--- config.mk ---
export PLATFORM = ihp-sg13g2
export DESIGN_NAME = seq_shift_add_multiplier
export DESIGN_NICKNAME = d
export VERILOG_FILES = /design/src/rtl/seq_shift_add_multiplier.sv
export SDC_FILE = /design/constraint.sdc
export NUM_CORES = 1
export LEC_CHECK = 0
export BUFFER_PORTS_ARGS = -buffer_cell sg13g2_buf_4
export CAP_MARGIN = 20
export CORE_MARGIN = 20
export CORE_UTILIZATION = 63
export DETAILED_ROUTE_END_ITERATION = 6
export PLACE_DENSITY_LB_ADDON = 0.12
export SLEW_MARGIN = 20
export SYNTH_ARGS = -nofsm -noshare
export SYNTH_HDL_FRONTEND = slang
export SYNTH_SLANG_ARGS = --single-unit
export TNS_END_PERCENT = 5
--- constraint.sdc ---
create_clock -name clk -period 3.5 [get_ports clk]
set_clock_uncertainty 0.2 [all_clocks]
set_input_delay 0 -clock clk [delete_from_list [all_inputs] [get_ports clk]]
set_output_delay 0 -clock clk [all_outputs]
set_load 0.1 [all_outputs]
--- src/rtl/seq_shift_add_multiplier.sv ---
// seq_shift_add_multiplier
//   Iterative shift-add multiplier: one (WIDTH+1)-bit adder, one iteration per
//   multiplier bit, start/done/ack handshake. Unsigned or two's-complement
//   operands selected per operation via signed_i.
// Ports
//   clk, rst             clock, asynchronous active-high reset
//   start_i, signed_i    request and operand mode, sampled in IDLE only
//   a_i, b_i             multiplicand / multiplier, sampled with start_i
//   ack_i                consumer took product_o, sampled in DONE only
//   busy_o               high in RUN and DONE
//   done_o               high in DONE, product_o valid
//   product_o            2*WIDTH-bit result, held until the next DONE entry
module seq_shift_add_multiplier #(
  parameter int unsigned WIDTH = 8
) (
  input  logic                 clk,
  input  logic                 rst,
  input  logic                 start_i,
  input  logic                 signed_i,
  input  logic [WIDTH-1:0]     a_i,
  input  logic [WIDTH-1:0]     b_i,
  input  logic                 ack_i,
  output logic                 busy_o,
  output logic                 done_o,
  output logic [2*WIDTH-1:0]   product_o
);

  localparam int unsigned PROD_W = 2 * WIDTH;
  localparam int unsigned CNT_W  = (WIDTH > 2) ? $clog2(WIDTH) : 1;

  typedef enum logic [1:0] {
    S_IDLE = 2'd0,
    S_RUN  = 2'd1,
    S_DONE = 2'd2
  } state_t;

  state_t              state, state_next;
  logic [WIDTH-1:0]    m, m_next;
  logic [WIDTH-1:0]    q, q_next;
  logic [WIDTH-1:0]    acc, acc_next;
  logic [CNT_W-1:0]    cnt, cnt_next;
  logic                neg, neg_next;
  logic [PROD_W-1:0]   product_next;

  logic [WIDTH:0]      addend;
  logic [WIDTH:0]      sum;
  logic [PROD_W-1:0]   shifted;

  // Single adder; the carry bit is shifted into ACC's MSB
  always_comb begin
    addend  = q[0] ? {1'b0, m} : '0;
    sum     = {1'b0, acc} + addend;
    shifted = {sum, q[WIDTH-1:1]};
  end

  // State register
  always_ff @(posedge clk or posedge rst) begin
    if (rst) begin
      state <= S_IDLE;
    end else begin
      state <= state_next;
    end
  end

  // Next-state and datapath next values
  always_comb begin
    state_next   = state;
    m_next       = m;
    q_next       = q;
    acc_next     = acc;
    cnt_next     = cnt;
    neg_next     = neg;
    product_next = product_o;

    case (state)
      S_IDLE: begin
        if (start_i) begin
          // Magnitudes in WIDTH bits; |-2^(WIDTH-1)| still fits unsigned
          m_next     = (signed_i && a_i[WIDTH-1]) ? WIDTH'(-a_i) : a_i;
          q_next     = (signed_i && b_i[WIDTH-1]) ? WIDTH'(-b_i) : b_i;
          acc_next   = '0;
          cnt_next   = '0;
          neg_next   = signed_i & (a_i[WIDTH-1] ^ b_i[WIDTH-1]);
          state_next = S_RUN;
        end
      end
      S_RUN: begin
        acc_next = shifted[PROD_W-1:WIDTH];
        q_next   = shifted[WIDTH-1:0];
        cnt_next = cnt + CNT_W'(1);
        if (cnt == CNT_W'(WIDTH - 1)) begin
          // Negating a zero magnitude yields zero, so no -0 artefact
          product_next = neg ? PROD_W'(-shifted) : shifted;
          state_next   = S_DONE;
        end
      end
      S_DONE: begin
        if (ack_i) begin
          state_next = S_IDLE;
        end
      end
      default: begin
        state_next = S_IDLE;
      end
    endcase
  end

  // Datapath and registered outputs
  always_ff @(posedge clk or posedge rst) begin
    if (rst) begin
      m         <= '0;
      q         <= '0;
      acc       <= '0;
      cnt       <= '0;
      neg       <= 1'b0;
      product_o <= '0;
      busy_o    <= 1'b0;
      done_o    <= 1'b0;
    end else begin
      m         <= m_next;
      q         <= q_next;
      acc       <= acc_next;
      cnt       <= cnt_next;
      neg       <= neg_next;
      product_o <= product_next;
      busy_o    <= (state_next != S_IDLE);
      done_o    <= (state_next == S_DONE);
    end
  end

endmodule

; ---- Yosys cells after proc, flatten, opt, wreduce, memory -nomap -nowiden
; Cells that the tools add are included.
[classes]
n_mul = 0
reduce_logical = 8
muxes = 14
shifts = 0
add_sub_neg = 5
magnitude_cmp = 0
eq_ne = 5
n_div = 0
bitwise = 2
[ops]
columns = cell, n
row1 = 8-bit two-way mux, 5
row2 = 8-bit case mux with 2 select lines, 2
row3 = 16-bit two-way mux, 1
row4 = 16-bit negator, 1
row5 = 8-bit negator, 2
row6 = 8-bit by 8-bit adder with 9-bit output, 1
row7 = 2-bit two-way mux, 3
row8 = 2-bit case mux with 3 select lines, 1
row9 = 3-bit case mux with 2 select lines, 1
row10 = 2-bit AND reduction, 3
row11 = 2-bit == test (second input constant), 2
row12 = 2-bit nonzero test, 2
row13 = 3-bit by 1-bit adder with 3-bit output (second input constant), 1
row14 = 3-bit == test (second input constant), 1
row15 = 3-bit two-way mux, 1
row16 = 2-bit by 1-bit == test with 1-bit output (second input constant), 1
row17 = 1-bit logical AND, 2
row18 = 2-bit logical NOT, 1
row19 = 2-bit != test (second input constant), 1
row20 = 1-bit bitwise AND, 1
row21 = 1-bit bitwise XOR, 1
[totals]
reg_bits = 48
output_inout_bits = 18
mem_count = 0
latchBits = 0
in_bits = 21
mem_bits_ro = 0
ram_bits = 0
wordCells = 43

; ---- Longest topological paths before layout
; Gate-level depths: netlist of the first run.
[depth]
word_depth = 4
depth_mapped = 11
depth_no_buf = 9

; ---- Worst setup path before layout of the first run
; No wires, ideal clock.
[synth_path]
kind = reg2reg
from = reg acc[1]
to = reg product_o[14]
arrival_ns = 1.728
path_slack_ns = 1.456
period_less_slack_ns = 2.044
stages_incl_launch_ff = 12
t_required_ns = 3.184
path_cell_list = dfrbpq_1 > buf_8 > a22oi_1 > o21ai_1 > a221oi_1 > a221oi_1 > or3_1 > buf_4 > and4_1 > a221oi_1 > and4_1 > or3_1
[synth_between]
elab_chain_cells = 3
[synth_lines]
columns = element, line
row1 = "start, declared", 40  ; logic [WIDTH-1:0] acc, acc_next;
row2 = "start signal, assigned", 122  ; acc <= acc_next;
row3 = 8-bit by 8-bit adder with 9-bit output (*), 52  ; sum = {1'b0, acc} + addend;
row4 = 16-bit negator, 93  ; product_next = neg ? PROD_W'(-shifted) : shifted;
row5 = 16-bit two-way mux (*), 93
row6 = "end signal, assigned", 125  ; product_o <= product_next;
row7 = "end, declared", 25  ; output logic [2*WIDTH-1:0] product_o
; Mark *: on every way between the ends. The rest lies on a longest branch, timed or not.
; A chain may end at the register's enable or synchronous reset.

; ---- Worst setup path after layout of the first run
; Same ends and word-level chain as after synthesis.

==> results of run 1 <==
==> sequential cells by signal, indices dropped and copies added, names as in the netlist, 3 cells and up <==
register	cells
acc	8
product_o	16
q	8
cnt	3
m	8
==> report_power, final <==
part | internal [mW] | switching (mW)
sequential | 1.06 | 0.146
combinational | 0.486 | 0.877
clock | 0.0954 | 0.109
total | 1.64 | 1.13
==> kinds of logic (layout without fill, tap and decap cells) <==
group                  count (synthesis)  count (layout)  synth area share, %
buffers and inverters                 44             127                 5.93
AO/OA/AOI/OAI                        100             100                 18.1
flip-flops                            47              47                 41.6
XOR/XNOR                              34              34                 8.91
multiplexers                           4               4                 1.31
AND/OR/NAND/NOR                      158             158                 24.2
==> per-layer routing <==
metal	track usage, %	part of all wire [%]	vias up
Metal2	21.0	53	1358
Metal5	0	0	-
Metal4	0.375	3.7	0
Metal1	-	-	1542
Metal3	12.2	43	82
==> worst register-to-register path, stage delays in order (launching register included) <==
cell,delay (ns)
dfrbpq_1,0.20
buf_1,0.12
a22oi_1,0.17
o21ai_1,0.14
a221oi_1,0.37
a221oi_1,0.20
nor4_1,0.19
nor3_1,0.10
a221oi_1,0.28
and4_1,0.22
or3_1,0.07
==> cell usage after synthesis, drive strengths merged <==
library cell  number
and4               3
nor2b             10
a21o               6
nor4               9
mux2               4
nor2              35
xor2               4
buf               15
or3                4
and2               7
nand3b             2
xnor2             30
nand4              7
nand2b             5
inv               29
nor3              11
or2                3
o21ai             52
a22oi             16
a21oi             18
nand2             54
nand3              8
a221oi             8
dfrbpq            47
==> worst max path at each step <==
stage | start | endpoint | slack [ns]
floorplan | acc[1] | product_o[14] | 1.46
global placement | acc[1] | product_o[14] | 1.23
detailed placement | acc[1] | product_o[14] | 1.15
CTS | acc[1] | product_o[14] | 1.13
global route | acc[1] | product_o[14] | 0.93
finish | acc[1] | product_o[14] | 1.13
==> per-stage QoR <==
| step | power [mW] | instance area (µm²) |
|---|---|---|
| floorplan | 2.23 | 5540 |
| global placement | 2.49 | 6110 |
| detailed placement | 2.54 | 6110 |
| CTS | 2.76 | 6640 |
| global route | 2.92 | 6640 |
| finish | 2.77 | 6640 |
==> cells in the final DEF (no fill, tap or decap), types with 9 or more instances in the layout <==
| cell | netlist | layout |
|---|---|---|
| a21oi_1 | 18 | 18 |
| buf_4 | 1 | 47 |
| nor3_1 | 11 | 11 |
| a22oi_1 | 16 | 16 |
| o21ai_1 | 52 | 52 |
| xnor2_1 | 30 | 30 |
| nor4_1 | 9 | 9 |
| dfrbpq_1 | 47 | 47 |
| inv_1 | 29 | 30 |
| nor2b_1 | 10 | 10 |
| buf_1 | 8 | 26 |
| nand2_1 | 54 | 54 |
| dlygate4sd3_1 | 0 | 24 |
| nor2_1 | 35 | 35 |
==> layout make-up <==
type | count | share of cell area, %
Clock inverter | 1 | 0.0820
Inverter | 29 | 2.38
Clock buffer | 9 | 1.97
Sequential cell | 47 | 34.7
Multi-Input combinational cell | 296 | 43.8
Timing Repair Buffer | 88 | 17.1
==> repair_timing <==
action                                  4_1_cts  5_1_grt
hold buffers                                 24        0
endpoints found under the setup margin        0        0
hold endpoints to repair                     25        0
==> results_dict.tcl, run 1 <==
set metrics [dict create \
    dr.pass1.iters 4 \
    fin_nets 492 \
    min_period_ns 2.37 \
    grt_antenna_before_repair 0 \
    yosysWarningCount 1 \
    grt_max_degree 9 \
    antenna_cells 0 \
    dp_worst_setup_slack_ns 1.15 \
    cts_buffers 9 \
    area_growth_syn_to_layout_pct 19.8 \
    yosysTopAreaCell "dfrbpq_1" \
    drv_fanout 0 \
    clk_pin_slew_worst_paths_ns 0.04 \
    critPathBufInv 1 \
    cts.sinks 47 \
    cp_cell_sequence "buf_1 -> a22oi_1 -> o21ai_1 -> a221oi_1 -> a221oi_1 -> nor4_1 -> nor3_1 -> a221oi_1 -> and4_1 -> or3_1" \
    clock-root-buffer "buf_4" \
    synth_top_area_share_pct 41.6 \
    crit_top_cell "a221oi_1" \
    timing.rr.end "product_o[14]" \
    post_cts_resized 0 \
    die_h_um 134 \
    drtIter0Drc 173 \
    fin_util_pct 78.2 \
    crit_type "reg -> reg" \
    timing.fmax_mhz 421 \
    setup_tns_ns 0 \
    cap_violations 0 \
    whs_path_depth 2 \
    io_pins 39 \
    grt-ovfl-total 0 \
    worstHoldEndpoint "product_o[9]" \
    nWellTaps 0 \
    vias 2982 \
    synthesis.nets 408 \
    rsz0062_at_grt "no" \
    cp_num_cells 10 \
    hp-class "reg -> reg" \
    cts_tree "built" \
    max_stage_delay_ns 0.37 \
    grt_util_all_layers_pct 8.09 \
    syn_area_per_cell_um2 14.3 \
    die_w_um 134 \
    peakVddDrop_mv 4.81 \
    crit_family "compound AO/OA/AOI/OAI gates" \
    cp_slowest_cell "a221oi_1" \
    grt_pass1_wl_um 16700 \
    seq_area_um2 2300 \
    hold_ws_ns 0.0877 \
    vias_per_cell 6.34 \
    p_leak_nw 166 \
    ant_nets 0 \
    insertion_delay_ns 0.22 \
    ff2ff_path_depth 10 \
    wl_metal3_um 4540 \
    clk_path_buf_depth 2 \
    rows 24 \
    hold_viol_final 0 \
    drive_above_1_share_pct 10.4 \
    fill_cells 352 \
    rrSetupSlack_ns 1.13 \
    critPathLaunchType "register" \
    r2r_start "acc[1]" \
    design.core.area_um2 8490 \
    final_max_slew_viol_count 0 \
    place_hpwl_um 8160 \
    metal4_length_um 388 \
    yosysSeqAreaShare_pct 41.6 \
    fin_ws_ns 1.13 \
    drt_wl_total_um 10600 \
    synthCells 387 \
    status "finished, final reports clean" \
    metal2Wirelength_um 5650 \
    slew_headroom_pct 84.6 \
    synth_area_um2 5540 \
    drc 0 \
    finalSetupViolCount 0 \
    period_share_pct 67.8 \
    multiInputGateArea_um2 2910 \
    critPathCaptureType "register" \
    hp-start "product_o[9]" \
    initial_core_util_pct 65.3 \
    place_congestion 0.518 \
    grt_pass1_vias 2887 \
    synth-seq-cells 47 \
    required_ns 3.40 \
    p_per_area_nw_per_um2 418 \
    routedWlPerCell_um 22.5 \
    io_buffers 38 \
    cp_max_fo 6 \
    htreeDepth 3 \
    worstMarginPinSlew_ns 0.386 \
    placed_cells 436 \
    finalNonFillerCells 470 \
    yosys.cell_types.count 29 \
    worstPathArrival_ns 2.28 \
    die_area_um2 17900 \
    post-cts-setup-buffers 0 \
    ys_top_cells_by_area "dfrbpq_1 42%, o21ai_1 8.5%, xnor2_1 7.9%" \
]
Note: power is estimated with default switching activity, not from simulation.
==> run 2, diff against run 1 <==
--- a/config.mk
+++ b/config.mk
@@ -8,7 +8,7 @@
 export BUFFER_PORTS_ARGS = -buffer_cell sg13g2_buf_4
 export CAP_MARGIN = 20
 export CORE_MARGIN = 20
-export CORE_UTILIZATION = 63
+export CORE_UTILIZATION = 53
 export DETAILED_ROUTE_END_ITERATION = 6
 export PLACE_DENSITY_LB_ADDON = 0.12
 export SLEW_MARGIN = 20
==> constraint.sdc (replaced) <==
create_clock -name clk -period 1.95 [get_ports clk]
set_clock_uncertainty 0.2 [all_clocks]
set_input_delay 0 -clock clk [delete_from_list [all_inputs] [get_ports clk]]
set_output_delay 0 -clock clk [all_outputs]
set_load 0.1 [all_outputs]
==> results_dict.tcl, run 2 (synthesized netlist as in run 1, its figures left out) <==
set metrics [dict create \
    hold_viol_final 0 \
    ant_nets 0 \
    required_ns 1.87 \
    mostFrequentLayoutCell "nand2_1" \
    die_h_um 142 \
    status "finished with violations" \
    vias_per_cell 6.10 \
    antenna_cells 0 \
    mostFrequentLayoutCells "53 x nand2_1, 52 x o21ai_1, 50 x buf_1" \
    cp_cell_sequence "or2_2 -> a221oi_1 -> buf_2 -> o21ai_1 -> mux2_1 -> a221oi_1 -> a21o_1 -> nand4_1 -> and4_1 -> or3_1" \
    clk_pin_slew_worst_paths_ns 0.04 \
    fin_nets 526 \
    drtIter0Drc 199 \
    cap_violations 0 \
    finalNonFillerCells 504 \
    period_share_pct 101 \
    drt_wl_total_um 10900 \
    initial_core_util_pct 55.4 \
    min_period_ns 1.97 \
    top_register "product_o" \
    worstPathArrival_ns 1.89 \
    max_stage_delay_ns 0.21 \
    dr.pass1.iters 4 \
    fill_cells 508 \
    cts_buffers 9 \
    hold_ws_ns 0.0867 \
    critPathCaptureType "register" \
    crit_family "compound AO/OA/AOI/OAI gates" \
    area_growth_syn_to_layout_pct 25.4 \
    hp-start "product_o[13]" \
    fin_util_pct 69.5 \
    violations "setup timing" \
    placed_cells 453 \
    insertion_delay_ns 0.23 \
    place_hpwl_um 8420 \
    peakVddDrop_mv 10.3 \
    design.core.area_um2 10000 \
    final_max_slew_viol_count 0 \
    clock-root-buffer "buf_4" \
    crit_start "acc[1]" \
    die_w_um 142 \
    clk_path_buf_depth 2 \
    nWellTaps 0 \
    io_pins 39 \
    fin_ws_ns -0.0221 \
    seq_area_um2 2310 \
    rsz0062_at_grt "yes" \
    finalSetupViolCount 1 \
    drc 0 \
    grt_max_degree 9 \
    vias 3074 \
    rrSetupSlack_ns -0.02 \
    htreeDepth 3 \
    grt_pass1_wl_um 17200 \
    crit_type "reg -> reg" \
    grt_util_all_layers_pct 7.48 \
    drive_above_1_share_pct 13.1 \
    p_per_area_nw_per_um2 742 \
    worstMarginPinSlew_ns 0.296 \
    cp_slowest_cell "a221oi_1" \
    metal4_length_um 451 \
    hp-class "reg -> reg" \
    crit_top_cell "a221oi_1" \
    grt_antenna_before_repair 0 \
    p_leak_nw 231 \
    critPathLaunchType "register" \
    timing.fmax_mhz 507 \
    power_mw 5.16 \
    io_buffers 38 \
    largest_reg_flops 16 \
    slew_headroom_pct 88.2 \
    die_area_um2 20200 \
    cts.sinks 47 \
    rows 26 \
    grt_pass1_vias 2915 \
    cp_max_fo 4 \
    routedWlPerCell_um 21.6 \
    grt-ovfl-total 0 \
    r2r_start "acc[1]" \
    multiInputGateArea_um2 2920 \
    place_congestion 0.521 \
    metal2Wirelength_um 5660 \
    setup_tns_ns -0.0221 \
    wl_metal3_um 4770 \
    cts_tree "built" \
    drv_fanout 0 \
    critPathBufInv 1 \
]
==> run 2: changes by cell type in the layout (fill, tap and decap cells not counted), sizes merged <==
cell / before / now
dlygate4sd3: 24 / 27
buf: 73 / 104
==> run 2: metal layers <==
| metal | vias to the layer above | track usage [%] | share of wire, % |
|---|---|---|---|
| Metal5 | - | 0 | 0 |
| Metal4 | 0 | 0.0936 | 4.1 |
| Metal3 | 91 | 11.8 | 44 |
| Metal2 | 1371 | 18.9 | 52 |
| Metal1 | 1612 | - | - |
==> run 2: stage by stage <==
step	cell area (µm²)	setup slack (ns)
finish	6950	-0.0221
floorplan	5540	-0.0543
CTS	6850	-0.00737
detailed placement	6240	-0.0696
global placement	6240	0.0109
global route	6950	-0.130
==> run 2: worst min-delay path: stages, from the launching register on <==
cell and delay [ns]:
dfrbpq_1 0.18, nand2_1 0.04, o21ai_1 0.04
==> run 2: final cells by class <==
cell class | count | area share (%)
timing repair buffer | 122 | 20.4
clock buffer | 9 | 1.88
inverter | 29 | 2.27
sequential | 47 | 33.3
clock inverter | 1 | 0.0783
multi-input combinational | 296 | 42.1
==> run 2: final timing paths <==
path	endpoint	cells after the start
setup / recovery	product_o[14]	10
hold / removal	product_o[13]	2
setup reg to reg	product_o[14]	10
hold reg to reg	product_o[13]	2
max in group asynchronous	m[1]	5
min in group asynchronous	product_o[3]	3
==> run 2: power breakdown <==
group,internal (mW),switching [mW]
registers,1.91,0.237
logic,0.994,1.64
clock network,0.171,0.200
==> run 2: what timing repair did <==
action                                  CTS  global route
cloned                                    0             0
pin swaps                                 9            20
hold buffers                             27             0
endpoints found under the setup margin    3             5
resized for setup                         6             7
setup buffers                             3            11
hold endpoints to repair                 29             0
==> run 3, diff against run 2 <==
--- a/config.mk
+++ b/config.mk
@@ -5,11 +5,11 @@
 export SDC_FILE = /design/constraint.sdc
 export NUM_CORES = 1
 export LEC_CHECK = 0
-export BUFFER_PORTS_ARGS = -buffer_cell sg13g2_buf_4
 export CAP_MARGIN = 20
 export CORE_MARGIN = 20
-export CORE_UTILIZATION = 53
+export CORE_UTILIZATION = 57
 export DETAILED_ROUTE_END_ITERATION = 6
+export DONT_BUFFER_PORTS = 1
 export PLACE_DENSITY_LB_ADDON = 0.12
 export SLEW_MARGIN = 20
 export SYNTH_ARGS = -nofsm -noshare
==> results_dict.tcl, run 3 (synthesized netlist as in run 1, its figures left out) <==
set metrics [dict create \
    status "finished with violations" \
    violations "setup timing" \
    largest_reg_flops 16 \
    cts_buffers 9 \
    area_growth_syn_to_layout_pct 17.6 \
    grt-ovfl-total 0 \
    r2r_start "m[1]" \
    clk_path_buf_depth 2 \
    crit_type "reg -> reg" \
    cts.sinks 47 \
    drtIter0Drc 219 \
    grt_util_all_layers_pct 8.15 \
    drt_wl_total_um 11300 \
    finalSetupViolCount 2 \
    crit_start "m[1]" \
    grt_use_metal2_pct 21.3 \
    antenna_cells 0 \
    design.core.area_um2 9300 \
    rows 25 \
    die_area_um2 19200 \
    min_period_ns 1.99 \
    metal4_length_um 452 \
    cts_tree "built" \
    p_per_area_nw_per_um2 779 \
    dr.pass1.iters 5 \
    fin_nets 492 \
    fin_area_um2 6510 \
    hold_viol_final 0 \
    grt_pass1_vias 2890 \
    place_congestion 0.518 \
    drive_above_1_share_pct 4.89 \
    die_h_um 139 \
    drv_fanout 0 \
    rsz0062_at_grt "yes" \
    routedWlPerCell_um 24.1 \
    die_w_um 139 \
    hp-class "in -> reg" \
    clk_pin_slew_worst_paths_ns 0.05 \
    place_hpwl_um 8380 \
    grt-busiest-layer "Metal2" \
    placed_cells 418 \
    period_share_pct 102 \
    hold_ws_ns 0.101 \
    initial_core_util_pct 59.6 \
    postPlaceCellArea_um2 5700 \
    ant_nets 0 \
    clock-root-buffer "buf_4" \
    timing.fmax_mhz 503 \
    peakVddDrop_mv 7.09 \
    cp_max_fo 6 \
    crit_path_end "product_o[15]" \
    wl_metal3_um 4850 \
    cap_violations 0 \
    nWellTaps 0 \
    metal3_usage_pct 12.2 \
    io_buffers 0 \
    grt_antenna_before_repair 0 \
    final_max_slew_viol_count 0 \
    worstMarginPinSlew_ns 0.551 \
    vias_per_cell 6.36 \
    drc 0 \
    grt_max_degree 9 \
    vias 2987 \
    required_ns 1.86 \
    io_pins 39 \
    slew_headroom_pct 78.0 \
    ff2ff_path_depth 11 \
    rrSetupSlack_ns -0.04 \
    top_register "product_o" \
    critPathCaptureType "register" \
    critPathLaunchType "register" \
    p_leak_nw 210 \
    mostFrequentLayoutCells "54 x nand2_1, 52 x o21ai_1, 50 x buf_1" \
    grt_pass1_wl_um 18000 \
    insertion_delay_ns 0.24 \
    power_mw 5.07 \
    worstPathArrival_ns 1.90 \
    fin_ws_ns -0.0383 \
    timing.rr.end "product_o[15]" \
    gr-usage-metal4_pct 0.266 \
    finalNonFillerCells 470 \
    htreeDepth 3 \
    mostFrequentLayoutCell "nand2_1" \
    metal2Wirelength_um 6030 \
]
-- run 3: cell count changes in the layout (fill, tap and decap cells not counted), moves of 2 or more --
cell	previous run	this run
dlygate4sd3_1	27	35
nor4_1	9	7
buf_4	47	9
dfrbpq_2	6	4
nor4_2	0	2
buf_2	7	3
dfrbpq_1	41	43
-- run 3: metal layers --
metal / vias to the layer above / part of all wire (%)
Metal5: - / 0.053
Metal4: 2 / 4.0
Metal3: 87 / 43
Metal2: 1355 / 53
Metal1: 1543 / -
-- run 3: timing repair --
item	in CTS	in global routing
pin swaps	5	11
gates cloned	0	0
endpoints found under the setup margin	2	6
hold buffers	35	0
gates resized for setup	1	9
hold endpoints to repair	44	0
setup buffers	3	4
-- run 3: how the worst min path moves through the flow --
| stage | depth (start not counted) | endpoint | slack (ns) | from |
|---|---|---|---|---|
| finish | 3 | done_o | 0.10 | ack_i |
| global placement | 2 | m[7] | -0.09 | a_i[7] |
| CTS | 7 | q[5] | 0.03 | b_i[3] |
| floorplan | 2 | q[7] | -0.1 | b_i[7] |
| global route | 3 | done_o | 0.08 | ack_i |
| detailed placement | 2 | m[7] | -0.08 | a_i[7] |
-- run 3: critical path, stage by stage, from the launching register on --
cell      delay (ns)
dfrbpq_2        0.21
a22oi_1         0.11
buf_1           0.10
nor2_1          0.08
a221oi_1        0.11
a221oi_1        0.26
or3_1           0.18
and4_1          0.18
a221oi_1        0.05
buf_2           0.12
a221oi_1        0.17
nand3b_1        0.11
-- run 3: layout make-up --
| type | instances | area, µm² |
|---|---|---|
| Multi-Input combinational cell | 296 | 2950 |
| Inverter | 29 | 158 |
| Sequential cell | 47 | 2310 |
| Fill cell | 459 | 2790 |
| Timing Repair Buffer | 88 | 962 |
| Clock buffer | 9 | 131 |
| Clock inverter | 1 | 5.44 |
-- run 3: power by group --
| group | internal [mW] | total (mW) | switching [mW] |
|---|---|---|---|
| clock network | 0.171 | 0.377 | 0.206 |
| logic | 0.910 | 2.08 | 1.17 |
| registers | 1.91 | 2.62 | 0.708 |
| total | 2.99 | 5.07 | 2.08 |
-- run 3: through the flow --
step	TNS, ns	setup WS, ns	util, %
after floorplan	-0.0859	-0.0543	-
after global placement	0	0.0533	61.3
after detailed placement	-0.0773	-0.0454	61.3
after CTS	0	0.00384	69.3
after global routing	-0.433	-0.158	70.0
final	-0.0437	-0.0383	70.0
